`config.mk`:
```
export PLATFORM = asap7
export DESIGN_NAME = uart_tx_sender
export DESIGN_NICKNAME = d
export VERILOG_FILES = /design/src/rtl/uart_tx_sender.sv
export SDC_FILE = /design/constraint.sdc
export NUM_CORES = 1
export LEC_CHECK = 0
export ABC_CLOCK_PERIOD_IN_PS = 330
export BUFFER_PORTS_ARGS = -buffer_cell BUFx4_ASAP7_75t_R
export CAP_MARGIN = 25
export CORE_AREA = 1 1 9.1 7.7
export CORNER = TC
export DETAILED_ROUTE_END_ITERATION = 10
export DIE_AREA = 0 0 10.1 8.7
export PLACE_DENSITY = 0.75
export SETUP_SLACK_MARGIN = 5.0
export SKIP_LAST_GASP = 1
export SYNTH_ARGS = -nofsm -noshare
export SYNTH_HDL_FRONTEND = slang
export SYNTH_SLANG_ARGS = --single-unit
export TNS_END_PERCENT = 1
```
`constraint.sdc`:
```
# times in ps, capacitances in fF
create_clock -name clk -period 330 [get_ports clk]
set_input_delay 0 -clock clk [delete_from_list [all_inputs] [get_ports clk]]
set_output_delay 0 -clock clk [all_outputs]
set_load 1 [all_outputs]
```
`src/rtl/uart_tx_sender.sv`:
```
// rtl/uart_tx_sender.sv - UART transmitter with a one-byte holding register and an 8N1/8N2 shifter
// Frames are LSB first; a byte waiting in hold is started in the same edge that ends the previous frame.
module uart_tx_sender #(
  parameter int CLKS_PER_BIT = 5208,
  parameter int STOP_BITS    = 1
) (
  input  logic       clk,
  input  logic       rst_n,
  input  logic       tx_valid,
  input  logic [7:0] tx_data,
  output logic       tx_ready,
  output logic       uart_tx,
  output logic       tx_busy,
  output logic       tx_done
);

  localparam int CNT_W = (CLKS_PER_BIT > 2) ? $clog2(CLKS_PER_BIT) : 1;
  localparam logic [CNT_W-1:0] CNT_LAST = CNT_W'(CLKS_PER_BIT - 1);
  localparam logic STOP_LAST = 1'(STOP_BITS - 1);

  typedef enum logic [1:0] {IDLE, START, DATA, STOP} state_t;

  state_t           state, state_n;
  logic [CNT_W-1:0] baud_cnt, baud_n;
  logic [2:0]       bit_idx, bit_n;
  logic             stop_idx, stop_n;
  logic [7:0]       shifter, shift_n;
  logic [7:0]       hold;
  logic             hold_valid;
  logic             tx_q, tx_n;
  logic             done_q, done_n;
  logic             load;
  logic             bit_end;
  logic             accept;

  assign accept  = tx_valid & ~hold_valid;
  assign bit_end = (baud_cnt == CNT_LAST);

  always_comb begin
    state_n = state;
    baud_n  = baud_cnt;
    bit_n   = bit_idx;
    stop_n  = stop_idx;
    shift_n = shifter;
    done_n  = 1'b0;
    load    = 1'b0;
    case (state)
      IDLE: begin
        if (hold_valid) begin
          load    = 1'b1;
          state_n = START;
          baud_n  = '0;
        end
      end
      START: begin
        if (bit_end) begin
          state_n = DATA;
          bit_n   = 3'd0;
          baud_n  = '0;
        end else begin
          baud_n = baud_cnt + CNT_W'(1);
        end
      end
      DATA: begin
        if (bit_end) begin
          baud_n  = '0;
          shift_n = {1'b0, shifter[7:1]};
          if (bit_idx == 3'd7) begin
            state_n = STOP;
            stop_n  = 1'b0;
          end else begin
            bit_n = bit_idx + 3'd1;
          end
        end else begin
          baud_n = baud_cnt + CNT_W'(1);
        end
      end
      STOP: begin
        if (bit_end) begin
          baud_n = '0;
          if (stop_idx == STOP_LAST) begin
            done_n = 1'b1;
            if (hold_valid) begin
              load    = 1'b1;
              state_n = START;
            end else begin
              state_n = IDLE;
            end
          end else begin
            stop_n = 1'b1;
          end
        end else begin
          baud_n = baud_cnt + CNT_W'(1);
        end
      end
      default: state_n = IDLE;
    endcase
    if (load) shift_n = hold;
  end

  // Line level is registered from the next state so uart_tx never glitches.
  always_comb begin
    tx_n = 1'b1;
    case (state_n)
      START:   tx_n = 1'b0;
      DATA:    tx_n = shift_n[0];
      default: tx_n = 1'b1;
    endcase
  end

  always_ff @(posedge clk) begin
    if (!rst_n) begin
      state      <= IDLE;
      baud_cnt   <= '0;
      bit_idx    <= 3'd0;
      stop_idx   <= 1'b0;
      shifter    <= 8'd0;
      hold       <= 8'd0;
      hold_valid <= 1'b0;
      tx_q       <= 1'b1;
      done_q     <= 1'b0;
    end else begin
      state    <= state_n;
      baud_cnt <= baud_n;
      bit_idx  <= bit_n;
      stop_idx <= stop_n;
      shifter  <= shift_n;
      tx_q     <= tx_n;
      done_q   <= done_n;
      if (accept) begin
        hold       <= tx_data;
        hold_valid <= 1'b1;
      end else if (load) begin
        hold_valid <= 1'b0;
      end
    end
  end

  assign tx_ready = ~hold_valid;
  assign uart_tx  = tx_q;
  assign tx_busy  = (state != IDLE);
  assign tx_done  = done_q;

endmodule

```
==> results of run 1 <==
-- layout by cell type (no fill, tap or decap), types with 2 or more instances in the layout --
| cell | netlist | routed |
|---|---|---|
| AND2x2 | 9 | 9 |
| OR2x2 | 5 | 4 |
| OAI22x1 | 2 | 2 |
| AND5x1 | 2 | 2 |
| OA211x2 | 18 | 18 |
| AOI21x1 | 5 | 5 |
| BUFx3 | 0 | 9 |
| OR5x1 | 5 | 5 |
| AND4x1 | 7 | 7 |
| AND3x1 | 8 | 8 |
| OR3x1 | 17 | 16 |
| BUFx2 | 10 | 25 |
| INVx5 | 0 | 2 |
| INVx1 | 28 | 28 |
| OR4x1 | 2 | 2 |
| BUFx4 | 0 | 14 |
| OA21x2 | 15 | 15 |
| NAND2x1 | 19 | 19 |
| NOR2x1 | 12 | 12 |
| AO21x1 | 12 | 12 |
| OAI21x1 | 2 | 2 |
| DFFHQNx1 | 37 | 37 |
| OR3x2 | 1 | 2 |
-- power breakdown --
part	internal (uW)	total (uW)	switching, uW
Clock	32.0	81.7	49.7
Sequential	139	143	4.15
Combinational	23.1	45.3	22.2
Total	194	270	76.1
-- registers in the layout, summed over array words and instances, names as in the netlist --
signal and cells:
bit_idx 3, state 2, shifter 8, tx_done 1, hold 8, uart_tx 1
hold_valid 1, baud_cnt 13
-- how the worst max path moves through the flow --
stage,startpoint,end,slack (ps),cells past startpoint
6_report,baud_cnt[2],uart_tx,14,7
3_5_place_dp,baud_cnt[1],shifter[5],12,6
5_1_grt,baud_cnt[0],uart_tx,6,7
2_1_floorplan,baud_cnt[0],shifter[4],8,7
4_1_cts,baud_cnt[1],shifter[1],7,6
3_3_place_gp,baud_cnt[2],shifter[4],15,6
-- area by class of cell --
class                           count  area (um2)  area share [%]
Clock inverter                      2       0.204           0.632
Timing Repair Buffer               43        3.67            11.4
Clock buffer                        6       0.569            1.76
Multi-Input combinational cell    145        14.4            44.7
Sequential cell                    37        10.8            33.4
Tap cell                           48        1.40            4.33
Inverter                           28        1.22            3.79
-- through the flow --
stage | hold WS (ps) | cell area [um2] | total power [uW]
floorplan | 19.1 | 27.2 | 181
global placement | 43.1 | 30.0 | 189
detailed placement | 43.3 | 30.0 | 189
CTS | 1.19 | 32.1 | 269
global route | 5.12 | 32.3 | 277
finish | 9.73 | 32.3 | 270
-- metal layers --
metal  track usage [%]  wire [um]
M7                   0          0
M6                   0          0
M5                3.08         19
M4                2.40         43
M3                12.7        218
M2                18.7        213
-- cell families after synthesis --
kind of cell	count (synthesis)	synth area share, %
simple gates	88	29.8
compound gates	56	22.2
buf+inv	39	7.71
flops	37	39.6
xor+xnor	1	0.589
-- worst reg2reg max path, delay by kind of cell, from the launching register on --
kind / cells / stage delay [ps]
compound gates: 3 / 71
flops: 1 / 60
simple gates: 3 / 142
buf+inv: 1 / 28
-- what timing repair did --
item                       in CTS  in global routing
hold buffers                   19                  1
resized for setup               0                  2
hold endpoints to repair       26                  1
setup endpoints to repair       0                  6
setup buffers                   0                  0
==> run_results.csv, run 1 <==
group,metric,value,unit
run_status,status,"finished, final reports clean",
logic_synthesis,synth_cell_types,25,
logic_synthesis,synth_area_per_cell,0.123,um2
floorplanning,std_cell_rows,24,
logic_synthesis,synth_commonest_cells,"37 x DFFHQNx1, 28 x INVx1, 19 x NAND2x1, 18 x OA211x2, 17 x OR3x1",
global_route,grt_overflow_total,0,
placement,place_inst,281,
cts,root_buffer,"BUFx2",
route,drc,0,
sta,setup_slack,13.6,ps
sta,setup_tns,0,ps
layout,fin_util,61.9,%
sta,relSlewSlack,57.0,%
setup_path,worst_ep_arrival_time,356,ps
floorplanning,start_util,52.2,%
setup_path,r2r_end,"uart_tx",
cts,cts-htree-levels,2,
route,via_per_inst,6.69,
cts,cts-buffers-inserted,5,
logic_synthesis,syn_nets,232,
floorplanning,die_y,8.70,um
layout,syn_to_final_growth,18.6,%
cts,clk_pin_slew,40,ps
global_route,grt_max_degree,34,
setup_path,crit_family,"simple AND/OR/NAND/NOR gates",
setup_path,cp_slowest_cell,"OR5x1",
layout,drive_gt1_share,38.7,%
placement,dp_worst_setup_slack,11.5,ps
worst_hold_path,hold_class,"in2reg",
sta,period_minus_slack,316,ps
setup_path,critical_path_buf_inv_count,1,
setup_path,reg2reg_depth,7,
cts,cts_tree,"built",
placement,gp_congestion,0.517,
layout,n_fill_cell,280,
flow_run,drv_cap,0,
floorplanning,die_w,10.1,um
logic_synthesis,synth_most_common_cell,"DFFHQNx1",
sta,worstMarginPinSlew,138,ps
power_and_ir_drop,powerDensity,8360,mW/mm2
route,num_vias,2068,
power_and_ir_drop,p_leak,0.0300,uW
global_route,first_global_vias,1884,
sta,fmax,3.16,GHz
setup_path,reg2reg_from,"baud_cnt[2]",
setup_path,critPathRequiredTime,369,ps
setup_path,crit_path_start_kind,"register",
global_route,grt_pass1_wl,840,um
placement,hpwlAfterDp,329,um
logic_synthesis,yosysSeqAreaShare,39.6,%
setup_path,regToRegSetupSlack,14,ps
logic_synthesis,ys_ff_latch,37,
layout,num_antenna_cells,0,
setup_path,path_max_fanout,10,
global_route,grt_usage,7.50,%
sta,timing.final.hold_violations,0,
setup_path,cpPeakStageDelay,62,ps
cts,clock_tree.buffer_depth,2,
cts,insertion_delay,56,ps
worst_hold_path,whs_endpoint,"hold[0]",
setup_path,cp_common_cell,"OA21x2",
sta,min_period_over_period,95.9,%
logic_synthesis,async_reset_ff_share,0,%
worst_hold_path,worstHoldStart,"tx_data[0]",
route,drt_iter0_drc,56,
logic_synthesis,synthCells,221,
worst_hold_path,holdPathStages,4,
sta,setup_viol,0,
logic_synthesis,syn-cell-area,27.2,um2
floorplanning,num_io_pins,15,
setup_path,critPathCaptureType,"register",
logic_synthesis,synthFlopType,"DFFHQNx1",
setup_path,crit_chain,"OR3x2, OR5x1, OA21x2, BUFx3, OR3x1, OA21x2, AOI22x1",
route,dr.pass1.iters,3,
layout,fin_cells,309,
logic_synthesis,yosys-top-cells-area,"DFFHQNx1 40%, OA211x2 7.7%, NAND2x1 6.1%, OA21x2 5.6%, OR3x1 5.5%",
route,ant_nets,0,
sta,finClkSkew,6.08,ps
cts,numClockSinks,37,
setup_path,path_class,"reg2reg",
power_and_ir_drop,vdd_drop_max,2750,uV
sta,drv_slew,0,
route,drt-total-wl,494,um
placement,io_buffers,14,
logic_synthesis,synth_top_area_share,39.6,%
floorplanning,die_area,87.9,um2
layout,finalNetCount,271,
logic_synthesis,yosysWarnings,1,
floorplanning,core_area,52.1,um2
logic_synthesis,synth_top_cell_by_area,"DFFHQNx1",
sta,rsz0062_at_grt,"false",
route,wl_per_cell,1.60,um
Power figures use the tool's default switching activity.
==> run 2: changes to the inputs <==
--- a/config.mk
+++ b/config.mk
@@ -5,7 +5,7 @@
 export SDC_FILE = /design/constraint.sdc
 export NUM_CORES = 1
 export LEC_CHECK = 0
-export ABC_CLOCK_PERIOD_IN_PS = 330
+export ABC_CLOCK_PERIOD_IN_PS = 260
 export BUFFER_PORTS_ARGS = -buffer_cell BUFx4_ASAP7_75t_R
 export CAP_MARGIN = 25
 export CORE_AREA = 1 1 9.1 7.7
@@ -15,6 +15,7 @@
 export PLACE_DENSITY = 0.75
 export SETUP_SLACK_MARGIN = 5.0
 export SKIP_LAST_GASP = 1
+export SLEW_MARGIN = 20
 export SYNTH_ARGS = -nofsm -noshare
 export SYNTH_HDL_FRONTEND = slang
 export SYNTH_SLANG_ARGS = --single-unit
==> constraint.sdc (replaced) <==
# times in ps, capacitances in fF
create_clock -name clk -period 260 [get_ports clk]
set_input_delay 0 -clock clk [delete_from_list [all_inputs] [get_ports clk]]
set_output_delay 0 -clock clk [all_outputs]
set_load 1 [all_outputs]
==> run 2 against run 1 <==
  * The run now ends with setup timing unresolved
  * Sequential power grew 27%
  * Total power increased by 43%
  * Hold slack better by 0.64 ps
  * Clock skew grew 0.32 ps
  * Final area is 7.9% higher
  * Non-clock buffer count up 26
  * Wire length increased by 7.1%
  * Global-route usage is 0.49 points higher
  * Clock power grew 70%
  * Critical path type unchanged
  * Highest routed layer unchanged
==> run_results.csv, run 2 (synthesized netlist as in run 1, its figures left out) <==
group,metric,value,unit
run_status,status,"complete, but fails checks",
run_status,violations,"setup timing",
sta,worstMarginPinSlew,84.3,ps
route,drc,0,
power_and_ir_drop,vdd_drop_max,2520,uV
route,wl_m2,233,um
placement,dp_worst_setup_slack,-51.9,ps
sta,drv_slew,0,
floorplanning,die_y,8.70,um
power_and_ir_drop,powerDensity,11100,mW/mm2
cts,insertion_delay,56,ps
floorplanning,die_w,10.1,um
floorplanning,core_area,52.1,um2
cts,numClockSinks,37,
setup_path,crit_path_start_kind,"register",
sta,fmax,3.24,GHz
cts,cts_setup_buffers,0,
floorplanning,std_cell_rows,24,
layout,largest_register,"baud_cnt",
global_route,first_global_vias,1997,
setup_path,startpoint,"baud_cnt[0]",
sta,period_minus_slack,308,ps
setup_path,path_class,"reg2reg",
layout,finalNetCount,297,
setup_path,reg2reg_depth,6,
layout,largestRegisters,"baud_cnt x13, hold x8, shifter x8",
route,wl_per_cell,1.58,um
route,drt-total-wl,529,um
flow_run,drv_cap,0,
global_route,grt_max_degree,18,
layout,fin_util,66.8,%
sta,setup_viol,23,
power_and_ir_drop,total_power,385,uW
setup_path,r2r_end,"uart_tx",
setup_path,worst_ep_arrival_time,347,ps
floorplanning,num_io_pins,15,
layout,num_antenna_cells,0,
sta,min_period_over_period,119,%
setup_path,reg2reg_from,"baud_cnt[0]",
global_route,grt_pass1_wl,888,um
cts,root_buffer,"BUFx2",
floorplanning,die_area,87.9,um2
sta,timing.final.hold_violations,0,
layout,fin_cells,335,
layout,largest_register_ffs,13,
layout,final_common_cell,"DFFHQNx1",
layout,layout_common_cells,"37 x DFFHQNx1, 35 x BUFx3, 28 x INVx1",
route,dr_wl_m4,48,um
sta,rsz0062_at_grt,"true",
placement,io_buffers,14,
setup_path,path_max_fanout,7,
worst_hold_path,hold_class,"in2reg",
sta,finClkSkew,6.40,ps
setup_path,critPathCaptureType,"register",
cts,cts-htree-levels,2,
cts,cts_tree,"built",
route,ant_nets,0,
setup_path,critPathRequiredTime,299,ps
power_and_ir_drop,p_leak,0.0350,uW
route,dr.pass1.iters,2,
floorplanning,start_util,52.2,%
route,drt_iter0_drc,44,
setup_path,regToRegSetupSlack,-48,ps
global_route,grt_usage,7.99,%
layout,drive_gt1_share,44.3,%
route,wl_m3,235,um
sta,setup_tns,-807,ps
setup_path,cp-endpoint,"uart_tx",
cts,clock_tree.buffer_depth,2,
route,dr.max_layer_used,"M5",
sta,setup_slack,-48.3,ps
cts,clk_pin_slew,40,ps
placement,place_inst,307,
global_route,grt_overflow_total,0,
sta,relSlewSlack,73.6,%
route,num_vias,2176,
placement,gp_congestion,0.525,
route,via_per_inst,6.50,
layout,syn_to_final_growth,28.0,%
placement,hpwlAfterDp,365,um
cts,cts-buffers-inserted,5,
## run 2: cell types whose count changed in the layout (fill, tap and decap cells not counted)
| cell | delta |
|---|---|
| BUFx24 | +1 |
| INVx5 | -2 |
| BUFx3 | +26 |
| INVx6 | +1 |
| OR2x6 | -1 |
| OR2x2 | +1 |
## run 2: area by class of cell
class / count / area, um2
fill: 291 / 17.3
multi-input combinational: 145 / 14.3
sequential: 37 / 10.8
timing repair buffer: 69 / 5.95
tap: 48 / 1.40
inverter: 28 / 1.22
clock buffer: 7 / 1.01
clock inverter: 1 / 0.117
## run 2: report_power, final
| part | internal, uW | switching (uW) | total (uW) |
|---|---|---|---|
| clock | 76.4 | 63.0 | 139 |
| combinational | 34.7 | 30.1 | 64.8 |
| sequential | 176 | 4.99 | 181 |
| total | 287 | 98.1 | 385 |
## run 2: per-stage QoR
| step | cell area, um2 | hold WS [ps] |
|---|---|---|
| after floorplan | 27.2 | 19.1 |
| after global placement | 32.2 | 43.1 |
| after detailed placement | 32.2 | 43.3 |
| after CTS | 34.8 | 9.26 |
| after global routing | 34.8 | 6.54 |
| final | 34.8 | 10.4 |
## run 2: worst min path at each step
stage	startpoint	end	slack [ps]	depth (start not counted)
after floorplan	tx_valid	hold_valid	19	1
after global placement	tx_data[3]	hold[3]	43	2
after detailed placement	tx_data[3]	hold[3]	43	2
after CTS	tx_data[6]	hold[6]	9	4
after global routing	tx_data[7]	hold[7]	7	4
final	tx_data[2]	hold[2]	10	4
## run 2: timing repair
action,in CTS,in global routing
hold endpoints to repair,26,0
resized for setup,1,0
setup endpoints to repair,24,24
hold buffers,20,0
pin swaps,1,0
## run 2: critical path: stages, from the launching register on
cell      delay (ps)
DFFHQNx1          60
OR3x2             46
OR5x1             62
OR5x1             49
OA211x2           42
AND3x1            20
AOI22x1           14
## run 2: per-layer routing
| metal | GRT usage [%] | vias up |
|---|---|---|
| M6 | 0 | 0 |
| M1 | - | 898 |
| M2 | 20.5 | 1143 |
| M4 | 2.64 | 17 |
| M3 | 13.7 | 118 |
| M7 | 0 | - |
| M5 | 2.46 | 0 |
==> run 3: changes to the inputs <==
--- a/config.mk
+++ b/config.mk
@@ -5,14 +5,14 @@
 export SDC_FILE = /design/constraint.sdc
 export NUM_CORES = 1
 export LEC_CHECK = 0
-export ABC_CLOCK_PERIOD_IN_PS = 260
+export ABC_CLOCK_PERIOD_IN_PS = 335
 export BUFFER_PORTS_ARGS = -buffer_cell BUFx4_ASAP7_75t_R
 export CAP_MARGIN = 25
-export CORE_AREA = 1 1 9.1 7.7
+export CORE_AREA = 1 1 8.7 7.4
 export CORNER = TC
 export DETAILED_ROUTE_END_ITERATION = 10
-export DIE_AREA = 0 0 10.1 8.7
-export PLACE_DENSITY = 0.75
+export DIE_AREA = 0 0 9.7 8.4
+export PLACE_DENSITY = 0.78
 export SETUP_SLACK_MARGIN = 5.0
 export SKIP_LAST_GASP = 1
 export SLEW_MARGIN = 20
==> constraint.sdc (replaced) <==
# times in ps, capacitances in fF
create_clock -name clk -period 335 [get_ports clk]
set_input_delay 0 -clock clk [delete_from_list [all_inputs] [get_ports clk]]
set_output_delay 0 -clock clk [all_outputs]
set_load 1 [all_outputs]
==> run 3 against run 2 <==
  * The run now ends clean
  * Total power decreased by 34%
  * Flip-flop and latch count unchanged
  * Final area decreased by 8.3%
  * Fmax decreased by 4.1%
  * Final cell count decreased by 8.7%
  * First-iteration DRC count increased by 20%
  * Clock-buffer cell count unchanged
  * Critical path type unchanged
  * Die area decreased by 7.3%
  * Non-clock buffer count decreased by 27
  * Sequential power decreased by 22%
==> run_results.csv, run 3 (synthesized netlist as in run 1, its figures left out) <==
group,metric,value,unit
layout,layout_common_cells,"37 x DFFHQNx1, 28 x INVx1, 25 x BUFx2",
route,wl_per_cell,1.54,um
sta,fmax,3.11,GHz
global_route,grt_pass1_wl,790,um
sta,period_minus_slack,322,ps
layout,largest_register_ffs,13,
setup_path,crit_path_start_kind,"register",
route,drc,0,
floorplanning,die_y,8.40,um
placement,dp_worst_setup_slack,13.7,ps
global_route,grt_usage,7.48,%
setup_path,crit_chain,"OR3x2, OR5x1, OA21x2, OR2x2, OA211x2, OA21x2",
route,dr_wl_m4,39,um
layout,drive_gt1_share,38.5,%
setup_path,path_class,"reg2reg",
power_and_ir_drop,p_leak,0.0295,uW
placement,hpwlAfterDp,327,um
setup_path,cpPeakStageDelay,67,ps
global_route,grt_max_degree,34,
sta,setup_tns,0,ps
sta,relSlewSlack,57.1,%
sta,setup_slack,13.5,ps
floorplanning,std_cell_rows,23,
sta,setup_viol,0,
route,dr.max_layer_used,"M5",
route,wl_m2,209,um
global_route,grt_overflow_total,0,
floorplanning,core_area,47.6,um2
layout,final_common_cell,"DFFHQNx1",
power_and_ir_drop,vdd_drop_max,2410,uV
route,ant_nets,0,
setup_path,critPathCaptureType,"register",
cts,clock_tree.buffer_depth,2,
floorplanning,start_util,57.2,%
cts,clk_pin_slew,34,ps
cts,cts-buffers-inserted,5,
cts,insertion_delay,54,ps
layout,syn_to_final_growth,17.3,%
route,drt_iter0_drc,53,
cts,cts-htree-levels,2,
route,num_vias,2091,
route,drt-total-wl,472,um
route,wl_m3,212,um
cts,cts_tree,"built",
setup_path,worst_ep_arrival_time,375,ps
cts,numClockSinks,37,
setup_path,cp_common_cell,"OA21x2",
power_and_ir_drop,powerDensity,7900,mW/mm2
cts,root_buffer,"BUFx2",
global_route,first_global_vias,1841,
layout,num_antenna_cells,0,
floorplanning,num_io_pins,15,
sta,worstMarginPinSlew,137,ps
setup_path,reg2reg_depth,6,
sta,drv_slew,0,
setup_path,critPathRequiredTime,389,ps
route,via_per_inst,6.83,
placement,io_buffers,14,
sta,min_period_over_period,96.0,%
sta,finClkSkew,5.64,ps
setup_path,path_max_fanout,13,
worst_hold_path,holdPathStages,3,
layout,largest_register,"baud_cnt",
run_status,status,"finished, final reports clean",
floorplanning,die_area,81.5,um2
worst_hold_path,hold_class,"in2reg",
route,dr.pass1.iters,3,
setup_path,cp_slowest_cell,"OR5x1",
sta,timing.final.hold_violations,0,
floorplanning,die_w,9.70,um
layout,largestRegisters,"baud_cnt x13, hold x8, shifter x8",
placement,gp_congestion,0.514,
layout,finalNetCount,270,
flow_run,drv_cap,0,
sta,rsz0062_at_grt,"false",
run 3: path summary, 6_finish.rpt:
check / start / end / slack (ps)
worst max-delay path: baud_cnt[2] / shifter[2] / 13
worst max register to register: baud_cnt[2] / shifter[2] / 13
worst min register to register: hold[7] / shifter[7] / 67
worst min-delay path: rst_n / baud_cnt[11] / 8
run 3: routing by layer:
metal,global-route usage (%),up-vias
M1,-,844
M2,17.9,1125
M3,13.9,106
M4,2.28,16
M5,2.33,0
M6,0,0
M7,0,-
run 3: layout make-up:
class	count	area, um2
Fill cell	254	15.7
Multi-Input combinational cell	145	14.3
Sequential cell	37	10.8
Timing Repair Buffer	42	3.60
Tap cell	46	1.34
Inverter	28	1.22
Clock buffer	7	0.554
Clock inverter	1	0.0729
run 3: per-stage QoR:
| step | util, % | total power [uW] | hold slack, ps | instances | instance area [um2] |
|---|---|---|---|---|---|
| 6_report | 67.1 | 252 | 7.90 | 306 | 31.9 |
| 5_1_grt | 67.1 | 259 | 5.41 | 306 | 31.9 |
| 4_1_cts | 67.0 | 252 | 6.55 | 306 | 31.9 |
| 3_5_place_dp | 62.8 | 186 | 43.4 | 279 | 29.9 |
| 3_3_place_gp | 62.8 | 186 | 43.1 | 279 | 29.9 |
| 2_1_floorplan | - | 178 | 19.1 | 221 | 27.2 |
run 3: timing repair:
action | CTS | global route
hold buffers | 19 | 0
endpoints found under the setup margin | 0 | 1
setup buffers | 0 | 0
hold endpoints to repair | 26 | 0
resized for setup | 0 | 1
run 3: worst max-delay path, delay by kind of cell (launching register included):
kind	cells	cell delay, ps
flops	1	59
simple gates	3	155
compound gates	3	106
run 3: report_power, final:
part	switching [uW]	total (uW)	internal (uW)
Combinational	21.2	43.2	22.1
Clock	43.4	68.2	24.8
Sequential	4.21	141	137
